File: src/rtl/svc_sram_rd_pipe.sv
// Read pipeline for a fixed-latency synchronous SRAM: issues reads, tracks tags
// alongside the data and buffers responses in a credit-protected FIFO.
module svc_sram_rd_pipe #(
  parameter int ADDR_WIDTH   = 16,
  parameter int DATA_WIDTH   = 16,
  parameter int META_WIDTH   = 4,
  parameter int READ_LATENCY = 2,
  parameter int FIFO_DEPTH   = 4
) (
  input  logic                  clk,
  input  logic                  rst,
  input  logic                  sram_rd_cmd_valid,
  output logic                  sram_rd_cmd_ready,
  input  logic [ADDR_WIDTH-1:0] sram_rd_cmd_addr,
  input  logic [META_WIDTH-1:0] sram_rd_cmd_meta,
  input  logic                  sram_rd_cmd_last,
  output logic                  sram_rd_resp_valid,
  input  logic                  sram_rd_resp_ready,
  output logic [DATA_WIDTH-1:0] sram_rd_resp_data,
  output logic [META_WIDTH-1:0] sram_rd_resp_meta,
  output logic                  sram_rd_resp_last,
  output logic                  mem_rd_en,
  output logic [ADDR_WIDTH-1:0] mem_rd_addr,
  input  logic [DATA_WIDTH-1:0] mem_rd_data
);

  localparam int PTR_W = $clog2(FIFO_DEPTH);
  localparam int CNT_W = PTR_W + 1;

  logic                    accept;
  logic                    pop;
  logic                    land;
  logic [CNT_W-1:0]        out_cnt;
  logic [CNT_W-1:0]        fifo_cnt;
  logic [PTR_W-1:0]        wr_ptr;
  logic [PTR_W-1:0]        rd_ptr;
  logic [READ_LATENCY-1:0] pipe_valid;
  logic [READ_LATENCY-1:0] pipe_last;
  logic [META_WIDTH-1:0]   pipe_meta [READ_LATENCY];
  logic [DATA_WIDTH-1:0]   fifo_data [FIFO_DEPTH];
  logic [META_WIDTH-1:0]   fifo_meta [FIFO_DEPTH];
  logic                    fifo_last [FIFO_DEPTH];

  // Credits cover both in-flight tags and buffered entries, so a landing read always has room.
  assign sram_rd_cmd_ready  = !rst && (out_cnt < CNT_W'(FIFO_DEPTH));
  assign accept             = sram_rd_cmd_valid && sram_rd_cmd_ready;
  assign mem_rd_en          = accept;
  assign mem_rd_addr        = sram_rd_cmd_addr;
  assign land               = pipe_valid[READ_LATENCY-1];
  assign sram_rd_resp_valid = !rst && (fifo_cnt != '0);
  assign pop                = sram_rd_resp_valid && sram_rd_resp_ready;
  assign sram_rd_resp_data  = fifo_data[rd_ptr];
  assign sram_rd_resp_meta  = fifo_meta[rd_ptr];
  assign sram_rd_resp_last  = fifo_last[rd_ptr];

  always_ff @(posedge clk) begin
    if (rst) begin
      pipe_valid <= '0;
    end else begin
      pipe_valid[0] <= accept;
      for (int i = 1; i < READ_LATENCY; i++) pipe_valid[i] <= pipe_valid[i-1];
    end
  end

  always_ff @(posedge clk) begin
    pipe_meta[0] <= sram_rd_cmd_meta;
    pipe_last[0] <= sram_rd_cmd_last;
    for (int i = 1; i < READ_LATENCY; i++) begin
      pipe_meta[i] <= pipe_meta[i-1];
      pipe_last[i] <= pipe_last[i-1];
    end
  end

  always_ff @(posedge clk) begin
    if (land) begin
      fifo_data[wr_ptr] <= mem_rd_data;
      fifo_meta[wr_ptr] <= pipe_meta[READ_LATENCY-1];
      fifo_last[wr_ptr] <= pipe_last[READ_LATENCY-1];
    end
  end

  always_ff @(posedge clk) begin
    if (rst) begin
      wr_ptr   <= '0;
      rd_ptr   <= '0;
      fifo_cnt <= '0;
      out_cnt  <= '0;
    end else begin
      if (land) wr_ptr <= wr_ptr + PTR_W'(1);
      if (pop)  rd_ptr <= rd_ptr + PTR_W'(1);
      case ({land, pop})
        2'b10:   fifo_cnt <= fifo_cnt + CNT_W'(1);
        2'b01:   fifo_cnt <= fifo_cnt - CNT_W'(1);
        default: fifo_cnt <= fifo_cnt;
      endcase
      case ({accept, pop})
        2'b10:   out_cnt <= out_cnt + CNT_W'(1);
        2'b01:   out_cnt <= out_cnt - CNT_W'(1);
        default: out_cnt <= out_cnt;
      endcase
    end
  end

endmodule

File: config.mk
export PLATFORM = ihp-sg13g2
export DESIGN_NAME = svc_sram_rd_pipe
export DESIGN_NICKNAME = d
export VERILOG_FILES = /design/src/rtl/svc_sram_rd_pipe.sv
export SDC_FILE = /design/constraint.sdc
export NUM_CORES = 1
export LEC_CHECK = 0
export BUFFER_PORTS_ARGS = -buffer_cell sg13g2_buf_2
export CAP_MARGIN = 20
export CORE_ASPECT_RATIO = 1.25
export CORE_MARGIN = 35
export CORE_UTILIZATION = 40
export DETAILED_ROUTE_END_ITERATION = 8
export HOLD_SLACK_MARGIN = 0.02
export SYNTH_ARGS = -nofsm -noshare
export SYNTH_HDL_FRONTEND = slang
export SYNTH_SLANG_ARGS = --single-unit
File: constraint.sdc
create_clock -name clk -period 1.05 [get_ports clk]
set_input_delay 0.1575 -clock clk [delete_from_list [all_inputs] [get_ports clk]]
set_output_delay 0.1575 -clock clk [all_outputs]
set_load 0.005 [all_outputs]
# Word level (Yosys, flattened, before mapping)
# Memories as Yosys holds them, arrays and structs flattened. A register that Yosys moved wholly into a read port is not among the register bits.
# Cells that the tools add are included.
# classes
n_reduce_logical,8
n_eq_ne,4
order_cmp,1
n_div,0
mul,0
mux,10
addsub,6
bitwise_logic,0
shift,0
# op_table
cell,n
2-to-1 mux 2 bit,6
case mux 3 bit (2 select lines),2
adder 3 x 1 -> 3 bit (second input constant),2
subtractor 3 x 1 -> 3 bit (second input constant),2
adder 2 x 1 -> 2 bit (second input constant),2
equality test 2 x 1 -> 1 bit (second input constant),2
equality test 2 bit (second input constant),2
logical AND 1 bit,4
nonzero test 2 bit,2
less-than comparator 3 bit (second input constant),1
nonzero test 3 bit,1
2-to-1 mux 1 bit,2
zero test 1 bit,1
# totals
ff_bits,14
ram_bits,92
input_bits,41
rom_bits,0
latchBits,0
elab_cells,39
memories,4
output_inout_bits,40
# mem_list
name,words,word_bits,read_ports,rd_ports_with_merged_regs,write_ports,line_no,text
fifo_data,4,16,1,1,1,40,logic [DATA_WIDTH-1:0] fifo_data [FIFO_DEPTH];
fifo_meta,4,4,1,1,1,41,logic [META_WIDTH-1:0] fifo_meta [FIFO_DEPTH];
pipe_meta,2,4,2,0,2,39,logic [META_WIDTH-1:0] pipe_meta [READ_LATENCY];
fifo_last,4,1,1,1,1,42,logic fifo_last [FIFO_DEPTH];

# Logic depth before layout (Yosys ltp)
# Gate-level depths: netlist (run 1).
# depth
ltp_word,5
depth_mapped,5
ltp_nobuf,4

# Least setup slack after synthesis (run 1)
# No wires, ideal clock.
# synth_path
path_kind,register to register
from,reg pipe_valid[1]
to,mem fifo_last[0]
path_buffers,2
setup_time_ns,0.122
stages_incl_launch_ff,6
synth_period_minus_slack_ns,0.872
required_ns,0.928
arrival_ns,0.750
setup_slack_ns,0.178
cell_sequence,dfrbpq_1 > buf_8 > inv_1 > nor3_2 > buf_8 > mux2_1
# synth_via
elab_chain_len,2
# synth_rtl
item,line_no,text
start: declaration,37,logic [READ_LATENCY-1:0] pipe_valid;
start signal: assignment,58,pipe_valid <= '0;
2-to-1 mux 1 bit,75,if (land) begin
2-to-1 mux 1 bit (implied by the code),78,fifo_last[wr_ptr] <= pipe_last[READ_LATENCY-1];
end: declaration,42,
# Every way passes these cells.

==> impl_metrics.ini, run 1 <==
[status]
status = finished with violations
violations = fanout limit, setup timing

[worst_hold_path]
min_to = out_cnt[0]
hold_start = rst
worstHoldPathType = in2reg
holdPathStages = 2

[layout]
n_fill_cell = 1115
antenna_cells = 0
drive_above_1_share = 0.1844
area_growth_pct = 24.70
seq_area_sq_mm = 0.005293
final_nets = 527
design_area_sq_mm = 0.01074
multiInputGateArea_sq_mm = 0.002950

[sta]
fin_crit_ns = 1.175
setup_ws_ns = -0.1246
finalSetupViolations = 21
tightest_slew_ns = 0.2342
fmax_ghz = 0.8513
maxSlewHeadroom = 0.9066
whs_ns = 0.03504
fin_crit_sh = 1.119
drv_fanout = 1
finalHoldViolCount = 0
slew_violations = 0
skew_ns = 0.005512
rsz0062_at_grt = true

[cts]
cts.htree.levels = 4
cts.clk_slew.worst_paths_ns = 0.03
cts_inserted_buffers = 17
clk_latency_ns = 0.30
cts_buffer_depth = 2
cts_tree = built
clockRootBuffer = buf_8
cts_sinks = 108

[logic_synthesis]
netlist_area_sq_mm = 0.008617
yosys_most_used_dff = dfrbpq_1
synth_top_area_frac = 0.6140
synth.avg_cell_area_sq_um = 27.80
ys_seq_area_frac = 0.6140
ys_ff_latch = 108
yosys-top-cells-count = dfrbpq_1 (108), mux2_1 (84), buf_1 (21), mux4_1 (21), nor2_1 (11)
syn_inst = 310
synth.distinct_cells = 29
yosys.area.top_type = dfrbpq_1
synthTopCellsByArea = dfrbpq_1 (61%), mux2_1 (18%), mux4_1 (9.3%)
yosys_warnings = 1
post-synth-top-count-cell = dfrbpq_1

[worst_setup_path]
arrival_ns = 1.02
crit_path_end_kind = primary output
timing.rr.end = fifo_data[0][7]
worst_path_max_delay_cell = dfrbpq_2
worstPathCellList = buf_16 -> mux4_1 -> buf_2
r2r_start = pipe_valid[1]
cp_max_fo = 8
r2r_slack_ns = 0.08
crit_type = reg2out
critPathLaunchType = flip-flop
worst_path_largest_cell_delay_ns = 0.25
critical_path_required_ns = 0.89
reg2reg_depth = 5

[die]
design.core.area_sq_mm = 0.02080
die_h_microns = 234.1
rows = 42
initial_utilization = 0.4142
ioPinCount = 81
fp.dieW_microns = 201.3
die_area_sq_mm = 0.04712
n_tap_cell = 0

[global_route]
grt_pass1_wl_mm = 20.36
grt_pass1_vias = 2877
grt-ovfl-total = 0
track_usage = 0.03939
gr-max-usage-layer = Metal2
antenna_found_initial = 0
use_metal3 = 0.06142
metal2_usage = 0.09962
grt.metal4_usage = 0.00009233
grt_max_degree = 17

[routing]
wire_per_inst_microns = 27.24
drt_iter0_drc = 99
vias = 2565
vias_per_cell = 5.256
ant_nets = 0
drt_wl_total_mm = 13.29
drc = 0
drtPass1Iterations = 4

[flow_run]
drv_cap = 0

[pwr]
power_density_mw_per_mm2 = 1035
peakVddDrop_uv = 10010
leakage_nw = 703.9
finalPower_mw = 11.12

[placed_design]
place_ws_ns = 0.04150
io_buffer_count = 48
dpl_cell_area_sq_mm = 0.009729
dp_hpwl_mm = 10.05
place_congestion = 0.4977
-- state kept, by name (all words and copies together), names as in the netlist, named ones only --
signal / flops
wr_ptr: 2
fifo_data: 64
fifo_last: 4
pipe_last: 2
rd_ptr: 2
fifo_cnt: 3
pipe_valid: 2
pipe_meta: 8
out_cnt: 3
fifo_meta: 16
-- final cells by class --
| class | count | share of cell area |
|---|---|---|
| tie cells | 108 | 0.07295 |
| clock inverters | 4 | 0.002026 |
| multi-input cells | 165 | 0.2746 |
| repair buffers | 82 | 0.08612 |
| clock buffers | 17 | 0.06974 |
| inverters | 4 | 0.002026 |
| flip-flops and latches | 108 | 0.4926 |
-- cell families after synthesis --
kind of cell,synth area share
muxes,0.2697
buffers and inverters,0.04401
DFF,0.6140
other,0.0008423
and+or+nand+nor,0.04717
xor gates and xnor gates,0.01179
AOI/OAI and AO/OA,0.01242
-- metal layers --
metal   up-vias  routed length (microns)  share of wire
Metal1     1458                        -              -
Metal2     1092                     7525           0.57
Metal3       15                     5722           0.43
Metal4        0                       44         0.0033
Metal5        -                        0              0
-- timing repair --
action | CTS | global route
endpoints found under the setup margin | 22 | 50
hold buffers | 6 | 0
endpoints found under the hold margin | 6 | 0
setup buffers | 0 | 3
resized for setup | 9 | 6
pin swaps | 0 | 2
-- worst max path at each step --
stage	from	to	slack, ns	depth (start not counted)
after global routing	flip-flop	sram_rd_resp_data[0]	-0.18	3
final	flip-flop	sram_rd_resp_data[0]	-0.12	3
after CTS	flip-flop	sram_rd_resp_last	-0.15	3
after global placement	flip-flop	sram_rd_resp_last	0.05	3
after floorplan	pipe_valid[1]	fifo_last[0]	0.18	5
after detailed placement	pipe_valid[1]	fifo_data[1][4]	0.04	4
-- critical path: cells and delay by family (launching register included) --
family / cells / cell delay [ns]
buffers and inverters: 2 / 0.22
flip-flops: 1 / 0.25
multiplexers: 1 / 0.25
-- power breakdown --
| part | internal [mW] | switching, mW |
|---|---|---|
| Clock | 2.29 | 1.14 |
| Sequential | 6.34 | 0.221 |
| Combinational | 0.747 | 0.377 |
-- placed cells by master, fill, tap and decap left out, drive strengths merged, types with 2 or more instances in the layout --
cell and count:
dfrbpq 108, nor2 12, nand2 2, nor2b 3, mux2 84, and2 4, a21oi 4, xor2 2
dlygate4sd3 6, nand3 3, nor3 6, a21o 2, tiehi 108, o21ai 5, buf 93, xnor2 5
nand3b 3, mux4 21, nand2b 3, inv 8
-- stage by stage --
step	util	TNS [ns]	instances
2_1_floorplan	-	0	417
3_3_place_gp	0.4676	0	458
3_5_place_dp	0.4676	0	458
4_1_cts	0.5128	-2.361	485
5_1_grt	0.5165	-3.098	488
6_report	0.5165	-1.877	488
Note: power is estimated with default switching activity, not from simulation.
==> inputs of run 2 (changes only) <==
--- a/config.mk
+++ b/config.mk
@@ -8,10 +8,10 @@
 export BUFFER_PORTS_ARGS = -buffer_cell sg13g2_buf_2
 export CAP_MARGIN = 20
 export CORE_ASPECT_RATIO = 1.25
-export CORE_MARGIN = 35
 export CORE_UTILIZATION = 40
 export DETAILED_ROUTE_END_ITERATION = 8
 export HOLD_SLACK_MARGIN = 0.02
+export PLACE_DENSITY = 0.58
 export SYNTH_ARGS = -nofsm -noshare
 export SYNTH_HDL_FRONTEND = slang
 export SYNTH_SLANG_ARGS = --single-unit
==> run 2 against run 1 <==
  * The flow still finishes with violations (fanout limit, setup timing)
  * Largest cell class unchanged
  * Critical path type unchanged
  * Highest routed layer unchanged
  * Fmax grew 2.2%
  * Global-route usage up 1.7 points
  * Critical endpoint is now sram_rd_resp_meta[0]
  * Setup slack better by 0.025 ns
  * Non-clock buffer count grew 4
  * Sequential power about the same
==> impl_metrics.ini, run 2 (same netlist as run 1, synthesis figures left out) <==
[global_route]
gr-max-usage-layer = Metal2
metal2_usage = 0.1491
grt-ovfl-total = 0
grt_pass1_wl_mm = 20.17
grt_pass1_vias = 2943
antenna_found_initial = 0
grt_max_degree = 17
track_usage = 0.05621
grt.metal4_usage = 0.0008399
use_metal3 = 0.08346

[placed_design]
place_congestion = 0.4776
dp_hpwl_mm = 9.833
io_buffer_count = 48

[routing]
wl_metal2_mm = 7.404
vias = 2648
drt_wl_total_mm = 12.96
wire_per_inst_microns = 26.34
ant_nets = 0
drtPass1Iterations = 4
wl_metal4_microns = 118
vias_per_cell = 5.382
dr_wl_metal3_mm = 5.433
drc = 0
drt_iter0_drc = 78

[sta]
fmax_ghz = 0.8701
finalHoldViolCount = 0
fin_crit_sh = 1.095
finalSetupTns_ns = -1.697
slew_violations = 0
finalSetupViolations = 21
setup_ws_ns = -0.09935
drv_fanout = 1
tightest_slew_ns = 0.2955
skew_ns = 0.003557
maxSlewHeadroom = 0.8821
rsz0062_at_grt = true
fin_crit_ns = 1.149

[die]
ioPinCount = 81
n_tap_cell = 0
initial_utilization = 0.4060
die_h_microns = 199.1
fp.dieW_microns = 166.3
rows = 43
die_area_sq_mm = 0.03310
design.core.area_sq_mm = 0.02122

[worst_setup_path]
arrival_ns = 0.99
critPathLaunchType = flip-flop
crit_type = reg2out
timing.rr.end = fifo_data[0][9]
r2r_slack_ns = 0.10
reg2reg_depth = 4
critical_path_required_ns = 0.89
cp_max_fo = 8
r2r_start = pipe_valid[1]
crit_path_end_kind = primary output

[status]
violations = fanout limit, setup timing
status = finished with violations

[cts]
cts_sinks = 108
clk_latency_ns = 0.30
cts.htree.levels = 4
cts.clk_slew.worst_paths_ns = 0.03
cts_tree = built
cts_buffer_depth = 2
clockRootBuffer = buf_8
cts_inserted_buffers = 17

[worst_hold_path]
holdPathStages = 2
hold_start = rst
min_to = fifo_cnt[1]
worstHoldPathType = in2reg

[layout]
antenna_cells = 0
biggestRegsByFlops = fifo_data (64), fifo_meta (16), pipe_meta (8)
largest_register_ffs = 64
area_growth_pct = 25.40
n_fill_cell = 1140
final_nets = 531
regMostFlops = fifo_data
final_common_cell = tiehi
drive_above_1_share = 0.1850
seq_area_sq_mm = 0.005294
multiInputGateArea_sq_mm = 0.002947
final_cell_mix = tiehi (108), dfrbpq_1 (106), mux2_1 (84), buf_2 (53), mux4_1 (21)

[pwr]
leakage_nw = 729.1
peakVddDrop_uv = 12190
finalPower_mw = 11.12
power_density_mw_per_mm2 = 1029

[flow_run]
drv_cap = 0
## run 2: worst max-delay path by stage
| stage | cells after the start | slack [ns] | startpoint | to |
|---|---|---|---|---|
| after floorplan | 5 | 0.18 | pipe_valid[1] | fifo_last[0] |
| after global placement | 5 | 0.04 | wr_ptr[0] | fifo_data[3][11] |
| after detailed placement | 5 | 0.03 | wr_ptr[0] | fifo_data[3][14] |
| after CTS | 3 | -0.14 | flip-flop | sram_rd_resp_meta[0] |
| after global routing | 3 | -0.17 | flip-flop | sram_rd_resp_data[7] |
| final | 3 | -0.1 | flip-flop | sram_rd_resp_meta[0] |
## run 2: what timing repair did
| action | CTS | global route |
|---|---|---|
| setup buffers | 0 | 8 |
| gates resized for setup | 11 | 1 |
| hold buffers | 5 | 0 |
| pin swaps | 0 | 2 |
| hold endpoints to repair | 5 | 0 |
| setup endpoints to repair | 22 | 29 |
## run 2: cell type report
type,count,share of cell area
clock inverter,4,0.002015
tie,108,0.07254
multi-input combinational,165,0.2727
clock buffer,17,0.06935
timing repair buffer,86,0.09135
inverter,4,0.002015
sequential,108,0.4900
## run 2: worst max-delay path, stage by stage (launching register included)
cell and delay [ns]:
dfrbpq_2 0.22, buf_8 0.12, mux4_1 0.26, buf_2 0.09
## run 2: routing by layer
metal,part of all wire,up-vias
Metal4,0.0091,0
Metal3,0.42,21
Metal5,0,-
Metal1,-,1471
Metal2,0.57,1156
## run 2: power breakdown
part           internal, mW  switching [mW]  total, mW
clock                  2.29            1.16       3.45
sequential             6.34           0.237       6.57
combinational         0.736           0.359       1.10
## run 2: through the flow
stage	instances	cell area, sq um	worst slack [ns]	hold WS [ns]	utilization
3_3_place_gp	458	9780	0.04061	0.1850	0.4608
5_1_grt	492	10800	-0.1708	0.03539	0.5091
3_5_place_dp	458	9780	0.03499	0.1842	0.4608
4_1_cts	484	10690	-0.1355	0.03637	0.5038
6_report	492	10800	-0.09935	0.04359	0.5091
2_1_floorplan	417	9393	0.1784	0.1836	-
==> inputs of run 3 (changes only) <==
==> constraint.sdc (replaced) <==
create_clock -name clk -period 1.05 [get_ports clk]
set_input_delay 0.21 -clock clk [delete_from_list [all_inputs] [get_ports clk]]
set_output_delay 0.21 -clock clk [all_outputs]
set_load 0.005 [all_outputs]
==> run 3 against run 2 <==
  * The run still ends with fanout limit, setup timing unresolved
  * Critical path depth increased by 1
  * Wire length down 3.7%
  * Worst hold slack improved by 0.073 ns
  * Clock skew rose by 0.0040 ns
  * Sequential power barely moved
  * Setup slack worse by 0.050 ns
  * Fmax decreased by 4.2%
  * Sequential share of layout area is 0.15 points higher
  * Design area shrank 0.27%
  * Register-to-register slack is essentially flat
  * Clock power barely moved
  * Via count is 2.1% lower
  * Largest cell class unchanged
==> impl_metrics.ini, run 3 (same netlist as run 1, synthesis figures left out) <==
[die]
die_h_microns = 199.1
die_area_sq_mm = 0.03310
initial_utilization = 0.4060
rows = 43
fp.dieW_microns = 166.3
design.core.area_sq_mm = 0.02122
ioPinCount = 81
n_tap_cell = 0

[routing]
drc = 0
wire_per_inst_microns = 25.56
ant_nets = 0
drt_wl_total_mm = 12.47
vias_per_cell = 5.311
drtPass1Iterations = 4
vias = 2592
drt_iter0_drc = 79

[sta]
skew_ns = 0.007600
slew_violations = 0
whs_ns = 0.1165
fin_crit_sh = 1.143
setup_ws_ns = -0.1498
finalSetupTns_ns = -2.651
tightest_slew_ns = 0.2543
fin_crit_ns = 1.200
fmax_ghz = 0.8335
rsz0062_at_grt = true
maxSlewHeadroom = 0.8986
drv_fanout = 1
finalHoldViolCount = 0
finalSetupViolations = 21

[worst_setup_path]
worstPathCellList = buf_8 -> buf_1 -> mux4_1 -> buf_2
critical_path_required_ns = 0.84
r2r_slack_ns = 0.09
crit_path_end_kind = primary output
reg2reg_depth = 4
crit_type = reg2out
r2r_start = wr_ptr[0]
critPathLaunchType = flip-flop
arrival_ns = 0.99
worst_path_max_delay_cell = mux4_1
crit_path_end = sram_rd_resp_data[3]
worst_path_largest_cell_delay_ns = 0.23
critPathTopFamily = buffers and inverters
worstSetupPathDepth = 4
timing.rr.end = fifo_meta[1][0]
cp_max_fo = 7
crit_buf_inv = 3

[status]
violations = fanout limit, setup timing
status = finished with violations

[layout]
final_common_cell = tiehi
fin_util = 0.5078
area_growth_pct = 25.06
stdcell_count = 488
antenna_cells = 0
regMostFlops = fifo_data
drive_above_1_share = 0.1865
final_cell_mix = tiehi (108), dfrbpq_1 (105), mux2_1 (84), buf_2 (52), mux4_1 (21)
biggestRegsByFlops = fifo_data (64), fifo_meta (16), pipe_meta (8)
final_nets = 527
largest_register_ffs = 64

[cts]
clk_latency_ns = 0.30
cts_inserted_buffers = 17
cts.htree.levels = 4
cts_sinks = 108
cts.clk_slew.worst_paths_ns = 0.03
cts_tree = built
clockRootBuffer = buf_8
cts_buffer_depth = 2

[global_route]
track_usage = 0.05426
antenna_found_initial = 0
grt_pass1_wl_mm = 19.74
grt_pass1_vias = 2989
grt-ovfl-total = 0
grt_max_degree = 17

[worst_hold_path]
worstHoldPathType = in2reg

[placed_design]
place_congestion = 0.4722
dp_cells = 456
io_buffer_count = 48
dp_hpwl_mm = 9.245

[flow_run]
drv_cap = 0

[pwr]
power_density_mw_per_mm2 = 1030
leakage_nw = 731.9
peakVddDrop_uv = 7821
finalPower_mw = 11.10
## run 3: cell count changes in the layout (fill, tap and decap cells not counted), sizes merged
cell,before,now
buf,98,94
## run 3: timing repair
| item | CTS | global route |
|---|---|---|
| endpoints found under the setup margin | 22 | 24 |
| setup buffers | 4 | 2 |
| pin swaps | 1 | 1 |
| gates resized for setup | 9 | 4 |
| endpoints found under the hold margin | 5 | 0 |
| hold buffers | 5 | 0 |
## run 3: worst min-delay path by stage
stage	slack, ns	end	depth (start not counted)	start
2_1_floorplan	0.18	pipe_last[1]	0	pipe_last[0]
3_3_place_gp	0.18	pipe_meta[0][7]	0	pipe_meta[0][3]
3_5_place_dp	0.19	pipe_last[1]	0	pipe_last[0]
4_1_cts	0.10	fifo_data[2][3]	2	mem_rd_data[3]
5_1_grt	0.09	fifo_data[2][4]	2	mem_rd_data[4]
6_report	0.12	pipe_valid[0]	2	sram_rd_cmd_valid
## run 3: report_power, final
group | total (mW) | internal [mW] | switching [mW]
logic | 1.10 | 0.745 | 0.359
clock network | 3.43 | 2.29 | 1.14
registers | 6.56 | 6.34 | 0.222
total | 11.1 | 9.37 | 1.72
## run 3: layout make-up
type / count / area (sq um)
tie cells: 108 / 783.8
clock inverters: 4 / 21.77
clock buffers: 17 / 749.3
inverters: 4 / 21.77
multi-input cells: 165 / 2950
flip-flops and latches: 108 / 5296
fillers: 1136 / 10450
repair buffers: 82 / 952.6
## run 3: routing by layer
metal   vias to the layer above  track usage  routed length (microns)
Metal5                        -            0                        0
Metal4                        0    0.0008399                       44
Metal3                       18      0.08813                     5565
Metal2                     1114       0.1337                     6862
Metal1                     1460            -                        -
## run 3: metrics by stage
stage / setup WS (ns) / cell area (sq um)
2_1_floorplan: 0.1515 / 9393
3_3_place_gp: 0.07254 / 9754
3_5_place_dp: 0.06967 / 9754
4_1_cts: -0.1814 / 10710
5_1_grt: -0.2118 / 10780
6_report: -0.1498 / 10780
